<file path="config.mk">
export PLATFORM = ihp-sg13g2
export DESIGN_NAME = inv_mix_columns_seq
export DESIGN_NICKNAME = d
export VERILOG_FILES = /design/src/rtl/inv_mix_columns_seq.sv
export SDC_FILE = /design/constraint.sdc
export NUM_CORES = 1
export LEC_CHECK = 0
export BUFFER_PORTS_ARGS = -buffer_cell sg13g2_buf_2
export CAP_MARGIN = 20
export CORE_MARGIN = 25
export CORE_UTILIZATION = 50
export CTS_CLUSTER_DIAMETER = 40
export DETAILED_ROUTE_END_ITERATION = 8
export PLACE_DENSITY = 0.79
export SETUP_SLACK_MARGIN = 0.4
export SLEW_MARGIN = 20
export SYNTH_ARGS = -nofsm -noshare
export SYNTH_HDL_FRONTEND = slang
export SYNTH_SLANG_ARGS = --single-unit
</file>
<file path="constraint.sdc">
create_clock -name clk -period 1.77 [get_ports clk]
set_input_delay 0.0885 -clock clk [delete_from_list [all_inputs] [get_ports clk]]
set_output_delay 0.0885 -clock clk [all_outputs]
set_load 0.005 [all_outputs]
</file>
<file path="src/rtl/inv_mix_columns_seq.sv">
// Sequential AES InvMixColumns: latches a 128-bit state, transforms COLS_PER_CYCLE
// columns per clock and presents the result over a valid/ready handshake.
module inv_mix_columns_seq #(
    parameter int COLS_PER_CYCLE = 1
) (
    input  logic         clk,
    input  logic         rst_n,
    input  logic         in_valid,
    output logic         in_ready,
    input  logic [127:0] in_data,
    output logic         out_valid,
    input  logic         out_ready,
    output logic [127:0] out_data
);

    if (!(COLS_PER_CYCLE == 1 || COLS_PER_CYCLE == 2 || COLS_PER_CYCLE == 4)) begin : g_bad_cfg
        $fatal(1, "inv_mix_columns_seq: COLS_PER_CYCLE must be 1, 2 or 4");
    end

    typedef enum logic [1:0] {
        S_IDLE = 2'd0,
        S_BUSY = 2'd1,
        S_DONE = 2'd2
    } state_e;

    // Step wraps to 0 for four columns per cycle; the 2-bit counter then never moves.
    localparam logic [1:0] COL_STEP   = 2'(COLS_PER_CYCLE);
    localparam logic [1:0] LAST_START = 2'(4 - COLS_PER_CYCLE);

    state_e       state_q, state_d;
    logic [1:0]   col_cnt_q, col_cnt_d;
    logic [127:0] data_q, data_d;
    logic [127:0] out_q, out_d;
    logic [1:0]   col_sel_s;
    logic         in_fire_s;

    function automatic logic [7:0] xtime(input logic [7:0] b);
        xtime = {b[6:0], 1'b0} ^ (b[7] ? 8'h1b : 8'h00);
    endfunction

    function automatic logic [31:0] inv_mix_col(input logic [31:0] col);
        logic [7:0] a [4];
        logic [7:0] x2 [4];
        logic [7:0] x4 [4];
        logic [7:0] x8 [4];
        logic [7:0] m9 [4];
        logic [7:0] mb [4];
        logic [7:0] md [4];
        logic [7:0] me [4];
        for (int i = 0; i < 4; i++) begin
            a[i]  = col[31-8*i -: 8];
            x2[i] = xtime(a[i]);
            x4[i] = xtime(x2[i]);
            x8[i] = xtime(x4[i]);
            m9[i] = x8[i] ^ a[i];
            mb[i] = x8[i] ^ x2[i] ^ a[i];
            md[i] = x8[i] ^ x4[i] ^ a[i];
            me[i] = x8[i] ^ x4[i] ^ x2[i];
        end
        inv_mix_col = {me[0] ^ mb[1] ^ md[2] ^ m9[3],
                       m9[0] ^ me[1] ^ mb[2] ^ md[3],
                       md[0] ^ m9[1] ^ me[2] ^ mb[3],
                       mb[0] ^ md[1] ^ m9[2] ^ me[3]};
    endfunction

    assign in_ready  = (state_q == S_IDLE) | ((state_q == S_DONE) & out_ready);
    assign in_fire_s = in_ready & in_valid;
    assign out_valid = (state_q == S_DONE);
    assign out_data  = out_q;

    // Next-state, column sequencing and output column writes.
    always_comb begin
        state_d   = state_q;
        col_cnt_d = col_cnt_q;
        data_d    = data_q;
        out_d     = out_q;
        col_sel_s = 2'd0;
        case (state_q)
            S_IDLE: begin
                if (in_fire_s) begin
                    data_d    = in_data;
                    col_cnt_d = 2'd0;
                    state_d   = S_BUSY;
                end else begin
                    state_d = S_IDLE;
                end
            end
            S_BUSY: begin
                for (int k = 0; k < COLS_PER_CYCLE; k++) begin
                    col_sel_s = col_cnt_q + k[1:0];
                    out_d[32*(3-int'(col_sel_s)) +: 32] =
                        inv_mix_col(data_q[32*(3-int'(col_sel_s)) +: 32]);
                end
                if (col_cnt_q == LAST_START) begin
                    col_cnt_d = 2'd0;
                    state_d   = S_DONE;
                end else begin
                    col_cnt_d = col_cnt_q + COL_STEP;
                    state_d   = S_BUSY;
                end
            end
            S_DONE: begin
                if (out_ready) begin
                    if (in_valid) begin
                        data_d    = in_data;
                        col_cnt_d = 2'd0;
                        state_d   = S_BUSY;
                    end else begin
                        state_d = S_IDLE;
                    end
                end else begin
                    state_d = S_DONE;
                end
            end
            default: begin
                state_d   = S_IDLE;
                col_cnt_d = 2'd0;
            end
        endcase
    end

    // State, counter, latched input and result registers.
    always_ff @(posedge clk or negedge rst_n) begin
        if (!rst_n) begin
            state_q   <= S_IDLE;
            col_cnt_q <= 2'd0;
            data_q    <= 128'd0;
            out_q     <= 128'd0;
        end else begin
            state_q   <= state_d;
            col_cnt_q <= col_cnt_d;
            data_q    <= data_d;
            out_q     <= out_d;
        end
    end

endmodule
</file>
==> out/results.txt, run 1 <==
Startpoint type of the worst setup path -> flop
Transition at the pin with the smallest max-transition slack -> 269 ps
Signed area change from the synthesized netlist to the final layout -> 44.5%
Critical path capture point type -> flop
Clock period minus final worst setup slack -> 1910 ps
Via count of the first global-routing pass -> 10500
Detail-routed net length per standard cell -> 35.4 um
Vias -> 10200
Number of register bits inferred by synthesis -> 260
Sequential-to-total area share from yosys stat -> 57.1%
Yosys warning count -> 1
Final setup viols -> 123
Number of nets produced by synthesis -> 1111
Post-Place Cells -> 1400
Clock transition at the register clock pins on the worst setup and hold paths after CTS -> 20 ps
Number of clock buffers inserted by TritonCTS -> 54
Post-synthesis instance total -> 979
Remaining number of nets flagged by the antenna check after routing -> 0
Number of buffer cells added on primary ports -> 261
First drt pass iteration count -> 5
Proportion of layout cells with a drive suffix above 1 -> 27.8%
Total half-perimeter wirelength after legalization and detailed placement -> 41300 um
Overall track demand over capacity in global routing -> 11.2%
IO Pins -> 262
Pins over their fanout limit -> 0
Via density per instance -> 6.04
Crit path kind -> flop to flop
Worst endpoint data arrival time -> 2100 ps
Remaining design rule violation count -> 0
Area enclosed by the die boundary -> 0.0682 mm2
Fin Hold WS -> 36.3 ps
Post-synthesis cell area -> 0.0223 mm2
Number of maximum-capacitance violations -> 0
Clock tree from TritonCTS -> built
Die H -> 261 um
Post-Route Setup TNS -> -9740 ps
Routed length on Metal2 -> 30400 um
Register area -> 0.0127 mm2
Final Max Tran Viols -> 0
Deepest level of the CTS H-tree -> 3
Cell Rows -> 55
Maximum number of pins on one net before global-route repair -> 9
Wire length of the first global-routing pass -> 86400 um
Maximum fanout encountered on the critical timing path -> 8
Tap cells -> 0
Setup repair after global routing missed its margin -> yes
Max Fclk -> 0.524 GHz
Routed length on Metal4 -> 2590 um
Number of hold violations in the final report -> 0
Initial antenna violation count -> 0
Clock sink count -> 260
Fill cell total of the finished layout -> 1609
Remaining global-route overflow -> 0
Total number of nets in the final design -> 1796
Area of the placeable core -> 0.0437 mm2
Netlist cell types -> 22
Data required time at the worst endpoint -> 1960 ps
Final clock period utilization by the worst path -> 108%
Clock tree root driver cell -> buf_8
RePlAce Congestion -> 0.593
Max-slew headroom at the worst pin -> 89.3%
Class of the worst hold path -> primary input to flop
Final clock skew -> 16.8 ps
Number of antenna diodes -> 0
DRC violation total after the first TritonRoute iteration -> 586
Setup ws final -> -138 ps
Starting Density -> 51.0%
Leading register cell type out of synthesis -> dfrbpq_1
Number of buffers on the longest clock path -> 3
Sum of routed wire length over all layers -> 60100 um
Metal3 wirelength from detailed routing -> 27100 um
Latest clock arrival within the worst-skew pair -> 320 ps
Total area of multi-input combinational cells -> 0.00885 mm2
Die Span X -> 261 um
Avg Synthesized Cell Area -> 22.8 um2
Result of the run -> finished with violations
Post-route insts no fill -> 1695
Failing checks -> setup timing
==> flip-flops by register name, indices dropped and copies added (netlist names) <==
signal,flops
out_data,128
state_q,2
col_cnt_q,2
data_q,128
==> synthesized netlist by cell type, drive strengths merged (2+ instances only) <==
cell type,number,area share [%]
a21oi,2,0.081
buf,72,3.1
dfrbpq,260,57
inv,2,0.049
mux2,128,10
mux4,32,5.5
nand2,133,4.3
nand3,2,0.081
nor2,2,0.065
nor2b,2,0.081
o21ai,130,5.3
xnor2,175,11
xor2,34,2.2
==> layer usage <==
layer,up-vias,GRT usage (%),share of wire (%)
Metal2,4951,27.5,51
Metal1,4973,-,-
Metal5,-,0,0
Metal4,0,0.447,4.3
Metal3,310,18.0,45
==> cell families after synthesis <==
group | after synthesis | share of synthesized area, %
flip-flops | 260 | 57.1
buffers and inverters | 74 | 3.18
AND/OR/NAND/NOR | 143 | 4.74
multiplexers | 160 | 15.9
AO/OA/AOI/OAI | 133 | 5.43
XOR/XNOR | 209 | 13.6
==> final cells by class <==
| type | instances | share of cell area (%) |
|---|---|---|
| Sequential cell | 260 | 39.6 |
| Multi-Input combinational cell | 645 | 27.5 |
| Timing Repair Buffer | 701 | 23.6 |
| Clock buffer | 74 | 9.07 |
| Clock inverter | 13 | 0.293 |
| Inverter | 2 | 0.0338 |
==> final timing paths <==
kind	start	to	slack (ps)	cells past startpoint
worst max-delay path	col_cnt_q[0]	out_data[117]	-140	11
worst min-delay path	out_ready	state_q[1]	40	4
worst max register to register	col_cnt_q[0]	out_data[117]	-140	11
min in group asynchronous	rst_n	data_q[33]	180	2
max in group asynchronous	rst_n	data_q[93]	1010	4
worst min register to register	out_data[37]	out_data[37]	280	2
==> critical path, cell delays in order (launching register included) <==
cell	delay (ps)
dfrbpq_2	250
buf_16	120
buf_8	70
mux4_1	270
xor2_1	130
buf_1	100
xnor2_1	110
xnor2_1	200
xor2_1	200
xnor2_1	120
buf_2	130
o21ai_1	70
==> through the flow <==
| stage | worst slack [ps] | cell area (um2) | utilization [%] |
|---|---|---|---|
| after CTS | -121 | 32000 | 73.1 |
| after global placement | -241 | 26000 | 59.5 |
| after global routing | -267 | 32200 | 73.7 |
| after floorplan | 82.1 | 22400 | - |
| after detailed placement | -258 | 26000 | 59.5 |
| final | -138 | 32200 | 73.7 |
==> cells in the final DEF, fill, tap and decap left out, types with 6 or more instances in the layout <==
master and count:
buf_4 11, inv_2 7, buf_2 341, inv_1 6
mux2_1 128, mux4_1 32, xnor2_1 175, nand2_1 133
xor2_1 34, buf_1 188, buf_8 48, o21ai_1 130
dfrbpq_1 258, dlygate4sd3_1 128, buf_16 59
==> timing repair <==
action | in CTS | in global routing
setup endpoints to repair | 216 | 222
hold endpoints to repair | 128 | 0
cloned | 0 | 0
setup buffers | 63 | 17
hold buffers | 128 | 0
resized for setup | 49 | 24
pin swaps | 81 | 32
Power of run 1 is left out: the tool's default activity adds up to more than one toggle a clock period on the data nets, which glitch-free logic cannot reach.
==> run 2, diff against run 1 <==
--- a/config.mk
+++ b/config.mk
@@ -8,10 +8,10 @@
 export BUFFER_PORTS_ARGS = -buffer_cell sg13g2_buf_2
 export CAP_MARGIN = 20
 export CORE_MARGIN = 25
-export CORE_UTILIZATION = 50
+export CORE_UTILIZATION = 45
 export CTS_CLUSTER_DIAMETER = 40
 export DETAILED_ROUTE_END_ITERATION = 8
-export PLACE_DENSITY = 0.79
+export PLACE_DENSITY = 0.72
 export SETUP_SLACK_MARGIN = 0.4
 export SLEW_MARGIN = 20
 export SYNTH_ARGS = -nofsm -noshare
==> run 2 against run 1 <==
Net effect:
- the flow still finishes with violations (setup timing)
- final area up 0.33%
- count of clock-buffer cells in the layout down 8
- critical path depth up 1
- sequential share of layout area down 0.13 points
- worst hold slack better by 11 ps
- clock skew down 6.8 ps
- wire length down 2.7%
- first-iteration DRC count up 3.1%
- final cell count up 0.24%
- global-route usage down 1.2 points
==> out/results.txt, run 2 (synthesis results as in run 1) <==
Crit path kind -> flop to flop (unchanged)
Vias -> 9874 (was 10200)
Number of buffer cells added on primary ports -> 261 (unchanged)
Critical path cell sequence -> buf_16 -> buf_16 -> mux4_1 -> xor2_1 -> buf_2 -> xnor2_1 -> xnor2_1 -> buf_1 -> xnor2_1 -> xnor2_1 -> buf_8 -> o21ai_1 (was buf_16 -> buf_8 -> mux4_1 -> xor2_1 -> buf_1 -> xnor2_1 -> xnor2_1 -> xor2_1 -> xnor2_1 -> buf_2 -> o21ai_1)
Final cell utilization of the core -> 66.5% (was 73.7%)
Critical path capture point type -> flop (unchanged)
DRC violation total after the first TritonRoute iteration -> 604 (was 586)
Overall track demand over capacity in global routing -> 10.0% (was 11.2%)
Remaining number of nets flagged by the antenna check after routing -> 0 (unchanged)
Remaining global-route overflow -> 0 (unchanged)
Post-route insts no fill -> 1699 (was 1695)
Max-slew headroom at the worst pin -> 84.1% (was 89.3%)
Transition at the pin with the smallest max-transition slack -> 400 ps (was 269 ps)
Detail-routed net length per standard cell -> 34.4 um (was 35.4 um)
Maximum fanout encountered on the critical timing path -> 8 (unchanged)
Metal3 wirelength from detailed routing -> 26200 um (was 27100 um)
Max Fclk -> 0.526 GHz (was 0.524 GHz)
Number of clock buffers inserted by TritonCTS -> 53 (was 54)
Cell Rows -> 58 (was 55)
Total number of nets in the final design -> 1798 (was 1796)
Clock transition at the register clock pins on the worst setup and hold paths after CTS -> 20 ps (about the same)
Count of buffer and inverter cells on the critical path -> 5 (was 4)
Startpoint type of the worst setup path -> flop (unchanged)
Number of buffers on the longest clock path -> 3 (unchanged)
Total half-perimeter wirelength after legalization and detailed placement -> 42200 um (was 41300 um)
Result of the run -> finished with violations (unchanged)
Signed area change from the synthesized netlist to the final layout -> 45.0% (was 44.5%)
Wire length of the first global-routing pass -> 83200 um (was 86400 um)
Die H -> 273 um (was 261 um)
Setup repair after global routing missed its margin -> yes (unchanged)
Area of the placeable core -> 0.0486 mm2 (was 0.0437 mm2)
First drt pass iteration count -> 4 (was 5)
Critical Path Slowest Stage Cell -> mux4_1 (unchanged)
Final setup viols -> 109 (was 123)
Class of the worst hold path -> primary input to flop (unchanged)
Latest clock arrival within the worst-skew pair -> 320 ps (about the same)
Clock period minus final worst setup slack -> 1900 ps (was 1910 ps)
Proportion of layout cells with a drive suffix above 1 -> 27.8% (about the same)
Commonest cells after routing, fill and taps aside -> 329 x buf_2, 258 x dfrbpq_1, 185 x buf_1, 175 x xnor2_1, 133 x nand2_1 (was 341 x buf_2, 258 x dfrbpq_1, 188 x buf_1, 175 x xnor2_1, 133 x nand2_1)
Deepest level of the CTS H-tree -> 3 (unchanged)
Die Span X -> 273 um (was 261 um)
Routed length on Metal2 -> 30800 um (was 30400 um)
Final Max Tran Viols -> 0 (unchanged)
Worst endpoint data arrival time -> 2090 ps (was 2100 ps)
Final clock period utilization by the worst path -> 107% (was 108%)
RePlAce Congestion -> 0.607 (was 0.593)
Post-Place Cells -> 1406 (was 1400)
Starting Density -> 45.8% (was 51.0%)
Final clock skew -> 10.0 ps (was 16.8 ps)
Tap cells -> 0 (unchanged)
Number of maximum-capacitance violations -> 0 (unchanged)
Setup ws final -> -131 ps (was -138 ps)
Clock sink count -> 260 (unchanged)
Remaining design rule violation count -> 0 (unchanged)
Via density per instance -> 5.81 (was 6.04)
Initial antenna violation count -> 0 (unchanged)
Data required time at the worst endpoint -> 1960 ps (about the same)
Sum of routed wire length over all layers -> 58500 um (was 60100 um)
Via count of the first global-routing pass -> 10400 (was 10500)
Dominant cell type by count on the critical path -> xnor2_1 (unchanged)
Fill cell total of the finished layout -> 2080 (was 1609)
Pins over their fanout limit -> 0 (unchanged)
Number of hold violations in the final report -> 0 (unchanged)
Most common cell after layout, fill and taps aside -> buf_2 (unchanged)
Clock tree from TritonCTS -> built (unchanged)
Number of antenna diodes -> 0 (unchanged)
Area enclosed by the die boundary -> 0.0743 mm2 (was 0.0682 mm2)
Clock tree root driver cell -> buf_8 (unchanged)
Worst Setup Slack post-DPL -> -420 ps (was -258 ps)
Failing checks -> setup timing (unchanged)
Highest cell delay on the worst timing path -> 310 ps (was 270 ps)
IO Pins -> 262 (unchanged)
Maximum number of pins on one net before global-route repair -> 9 (unchanged)
Family with the most delay on the worst path -> XOR/XNOR gates (unchanged)
Routed length on Metal4 -> 1490 um (was 2590 um)
==> run 2: changes by cell type in the layout (fill, tap and decap cells not counted), sizes merged <==
| cell | change |
|---|---|
| inv | +9 |
| buf | -6 |
| dlygate4sd3 | +1 |
==> run 2: worst min-delay path: stages <==
cell	delay, ps
buf_2	60
o21ai_1	70
a21o_1	120
==> run 2: through the flow <==
step,hold slack (ps),setup TNS [ps],instance area (um2)
2_1_floorplan,186,0,22400
3_3_place_gp,270,-18640,26300
3_5_place_dp,275,-34950,26300
4_1_cts,35.2,-6510,32000
5_1_grt,28.4,-19830,32300
6_report,47.5,-7620,32300
==> run 2: final timing paths <==
path / from / to / slack [ps] / cells after the start
min in group asynchronous: rst_n / data_q[57] / 90 / 1
worst max register to register: col_cnt_q[0] / out_data[124] / -130 / 12
max in group asynchronous: rst_n / out_data[103] / 1020 / 5
worst max-delay path: col_cnt_q[0] / out_data[124] / -130 / 12
worst min register to register: out_data[72] / out_data[72] / 280 / 2
worst min-delay path: in_valid / col_cnt_q[0] / 50 / 3
==> run 2: cell type report <==
type / instances / area (um2) / share of cell area [%]
clock inverters: 22 / 161 / 0.500
inverters: 2 / 10.9 / 0.0337
repair buffers: 704 / 7870 / 24.4
clock buffers: 66 / 2690 / 8.32
multi-input cells: 645 / 8840 / 27.4
flip-flops and latches: 260 / 12700 / 39.4
==> run 2: layer usage <==
layer	share of wire (%)	up-vias	global-route usage (%)
Metal1	-	4976	-
Metal2	53	4685	24.8
Metal3	45	213	16.0
Metal4	2.6	0	0.205
Metal5	0	-	0
==> run 2: timing repair <==
item | in CTS | in global routing
endpoints found under the setup margin | 128 | 210
hold buffers | 129 | 0
resized for setup | 31 | 18
setup buffers | 57 | 19
pin swaps | 98 | 47
hold endpoints to repair | 129 | 0
Power of run 2 is left out for the same reason.
==> run 3, diff against run 2 <==
--- a/config.mk
+++ b/config.mk
@@ -5,13 +5,14 @@
 export SDC_FILE = /design/constraint.sdc
 export NUM_CORES = 1
 export LEC_CHECK = 0
+export ABC_AREA = 1
 export BUFFER_PORTS_ARGS = -buffer_cell sg13g2_buf_2
 export CAP_MARGIN = 20
 export CORE_MARGIN = 25
 export CORE_UTILIZATION = 45
 export CTS_CLUSTER_DIAMETER = 40
 export DETAILED_ROUTE_END_ITERATION = 8
-export PLACE_DENSITY = 0.72
+export PLACE_DENSITY = 0.71
 export SETUP_SLACK_MARGIN = 0.4
 export SLEW_MARGIN = 20
 export SYNTH_ARGS = -nofsm -noshare
==> run 3 against run 2 <==
Net effect:
- sequential cell count did not move
- worst hold slack improved by 27 ps
- setup slack got worse by 100 ps
- global-route usage rose by 0.72 points
- maximum frequency fell by 5.1%
- first-iteration DRC count rose by 28%
- the flow still finishes with violations (setup timing)
- non-clock buffer count rose by 114
- sequential share of layout area fell by 4.8 points
- wire length rose by 19%
- final cell count rose by 36%
- synthesized area rose by 14%
- core utilization fell by 0.22 points
==> out/results.txt, run 3 <==
Maximum number of pins on one net before global-route repair -> 9 (unchanged)
Critical path cell sequence -> buf_1 -> nor2_2 -> buf_8 -> buf_8 -> nand2_2 -> o21ai_1 -> nor2_2 -> buf_1 -> xnor2_1 -> buf_2 -> buf_1 -> xnor2_1 -> xnor2_1 -> xnor2_1 -> buf_4 -> a21oi_2 (was buf_16 -> buf_16 -> mux4_1 -> xor2_1 -> buf_2 -> xnor2_1 -> xnor2_1 -> buf_1 -> xnor2_1 -> xnor2_1 -> buf_8 -> o21ai_1)
DRC violation total after the first TritonRoute iteration -> 775 (was 604)
Initial antenna violation count -> 0 (unchanged)
Netlist cell types -> 28 (was 22)
Crit path kind -> flop to flop (unchanged)
Number of buffer cells added on primary ports -> 261 (unchanged)
Portion of synthesized cell area occupied by the leading cell type -> 50.3% (was 57.1%)
Transition at the pin with the smallest max-transition slack -> 243 ps (was 400 ps)
Clock transition at the register clock pins on the worst setup and hold paths after CTS -> 30 ps (was 20 ps)
Final clock period utilization by the worst path -> 113% (was 107%)
Clock sink count -> 260 (unchanged)
Setup ws final -> -234 ps (was -131 ps)
Via count of the first global-routing pass -> 13300 (was 10400)
Starting Density -> 45.6% (was 45.8%)
Clock tree root driver cell -> buf_8 (unchanged)
Most common cell after layout, fill and taps aside -> buf_2 (unchanged)
Via density per instance -> 5.67 (was 5.81)
Vias -> 13100 (was 9874)
Max Fclk -> 0.499 GHz (was 0.526 GHz)
Final Max Tran Viols -> 0 (unchanged)
Number of buffers on the longest clock path -> 3 (unchanged)
Cell Rows -> 62 (was 58)
Final setup viols -> 124 (was 109)
Maximum fanout encountered on the critical timing path -> 6 (was 8)
Sum of routed wire length over all layers -> 69800 um (was 58500 um)
First drt pass iteration count -> 4 (unchanged)
Post-synthesis instance total -> 1464 (was 979)
Critical path capture point type -> flop (unchanged)
Leading register cell type out of synthesis -> dfrbpq_1 (unchanged)
Final clock skew -> 19.8 ps (was 10.0 ps)
Latest clock arrival within the worst-skew pair -> 330 ps (was 320 ps)
Pins over their fanout limit -> 0 (unchanged)
Number of register bits inferred by synthesis -> 260 (unchanged)
Number of maximum-capacitance violations -> 0 (unchanged)
Setup repair after global routing missed its margin -> yes (unchanged)
Sequential-to-total area share from yosys stat -> 50.3% (was 57.1%)
Number of clock buffers inserted by TritonCTS -> 55 (was 53)
Number of hold violations in the final report -> 0 (unchanged)
Class of the worst hold path -> primary input to flop (unchanged)
Proportion of layout cells with a drive suffix above 1 -> 32.1% (was 27.8%)
Clock tree from TritonCTS -> built (unchanged)
Result of the run -> finished with violations (unchanged)
Yosys warning count -> 1 (unchanged)
Detail-routed net length per standard cell -> 30.3 um (was 34.4 um)
Commonest cells after routing, fill and taps aside -> 338 x buf_2, 277 x buf_1, 258 x dfrbpq_1, 196 x xnor2_1, 164 x nor2_1 (was 329 x buf_2, 258 x dfrbpq_1, 185 x buf_1, 175 x xnor2_1, 133 x nand2_1)
Number of nets produced by synthesis -> 1596 (was 1111)
Remaining design rule violation count -> 0 (unchanged)
Die Span X -> 287 um (was 273 um)
Leading cell types by total area after synthesis -> dfrbpq_1 50%, xnor2_1 11%, mux2_1 8.3%, nand2_1 6.4%, nor2_1 5.5% (was dfrbpq_1 57%, xnor2_1 11%, mux2_1 10%, mux4_1 5.5%, o21ai_1 5.3%)
Post-synthesis cell area -> 0.0253 mm2 (was 0.0223 mm2)
Signed area change from the synthesized netlist to the final layout -> 45.2% (was 45.0%)
Area of the placeable core -> 0.0555 mm2 (was 0.0486 mm2)
Leading area contributor after synthesis -> dfrbpq_1 (unchanged)
Highest cell delay on the worst timing path -> 200 ps (was 310 ps)
Synth top cells by count -> 260 x dfrbpq_1, 223 x nand2_1, 196 x xnor2_1, 190 x nor2_1, 127 x a21oi_1 (was 260 x dfrbpq_1, 175 x xnor2_1, 133 x nand2_1, 130 x o21ai_1, 128 x mux2_1)
Worst endpoint data arrival time -> 2200 ps (was 2090 ps)
Number of antenna diodes -> 0 (unchanged)
Critical Path Slowest Stage Cell -> dfrbpq_2 (was mux4_1)
Dominant cell type by count on the critical path -> xnor2_1 (unchanged)
Instance area after placement -> 0.0301 mm2 (was 0.0263 mm2)
Area enclosed by the die boundary -> 0.0824 mm2 (was 0.0743 mm2)
IO Pins -> 262 (unchanged)
RePlAce Congestion -> 0.591 (was 0.607)
Total number of nets in the final design -> 2405 (was 1798)
Total half-perimeter wirelength after legalization and detailed placement -> 51800 um (was 42200 um)
Deepest level of the CTS H-tree -> 3 (unchanged)
Count of buffer and inverter cells on the critical path -> 7 (was 5)
Remaining number of nets flagged by the antenna check after routing -> 0 (unchanged)
Overall track demand over capacity in global routing -> 10.8% (was 10.0%)
Family with the most delay on the worst path -> buffers and inverters (was XOR/XNOR gates)
Register-to-register setup slack -> -230 ps (was -130 ps)
Wire length of the first global-routing pass -> 101000 um (was 83200 um)
Die H -> 287 um (was 273 um)
Remaining global-route overflow -> 0 (unchanged)
Most common cell in the netlist -> dfrbpq_1 (unchanged)
Startpoint type of the worst setup path -> flop (unchanged)
Max-slew headroom at the worst pin -> 90.3% (was 84.1%)
Tap cells -> 0 (unchanged)
Final design instance area without fill -> 0.0367 mm2 (was 0.0323 mm2)
Avg Synthesized Cell Area -> 17.3 um2 (was 22.8 um2)
Data required time at the worst endpoint -> 1970 ps (was 1960 ps)
Clock period minus final worst setup slack -> 2000 ps (was 1900 ps)
Failing checks -> setup timing (unchanged)
==> run 3: cell type report <==
cell class / count / area (um2)
Sequential cell: 260 / 12700
Clock buffer: 63 / 2600
Fill cell: 2540 / 18700
Inverter: 70 / 426
Clock inverter: 25 / 183
Timing Repair Buffer: 818 / 8770
Multi-Input combinational cell: 1068 / 12000
==> run 3: cell families after synthesis <==
family | share of synthesized area (%)
muxes | 8.32
buffers and inverters | 4.97
DFF | 50.3
AOI/OAI and AO/OA | 6.24
and+or+nand+nor | 18.1
xor gates and xnor gates | 12.0
==> run 3: per-layer routing <==
metal | GRT usage, % | routed length [um] | vias to the layer above
Metal4 | 0.454 | 3010 | 4
Metal3 | 17.4 | 31200 | 363
Metal1 | - | - | 6585
Metal5 | 0 | 24 | -
Metal2 | 26.2 | 35600 | 6101
==> run 3: what timing repair did <==
| item | CTS | global route |
|---|---|---|
| pin swaps | 112 | 83 |
| hold buffers | 129 | 0 |
| hold endpoints to repair | 129 | 0 |
| setup endpoints to repair | 128 | 143 |
| gates resized for setup | 163 | 53 |
| setup buffers | 54 | 31 |
==> run 3: worst min-delay path, cell delays in order <==
cell	delay (ps)
buf_2	80
a21oi_1	70
inv_1	50
a21oi_1	70
==> run 3: stage by stage <==
step                      utilization (%)  cells  TNS [ps]  hold slack, ps  setup WS [ps]
final                                66.3   2304    -14960            74.8           -234
after global routing                 66.3   2304    -29510            50.4           -334
after CTS                            65.3   2273     -7950            41.6           -136
after detailed placement             54.2   2002    -15710             267           -245
after global placement               54.2   2002    -10310             265           -197
after floorplan                         -   1464         0             186           48.2
==> run 3: worst paths after layout <==
| path | depth (start not counted) | endpoint | from |
|---|---|---|---|
| hold / removal | 4 | col_cnt_q[0] | in_valid |
| hold reg to reg | 2 | data_q[80] | data_q[80] |
| min in group asynchronous | 2 | data_q[62] | rst_n |
| setup reg to reg | 16 | out_data[118] | col_cnt_q[1] |
| max in group asynchronous | 4 | out_data[95] | rst_n |
| setup / recovery | 16 | out_data[118] | col_cnt_q[1] |
Power of run 3 is left out for the same reason.
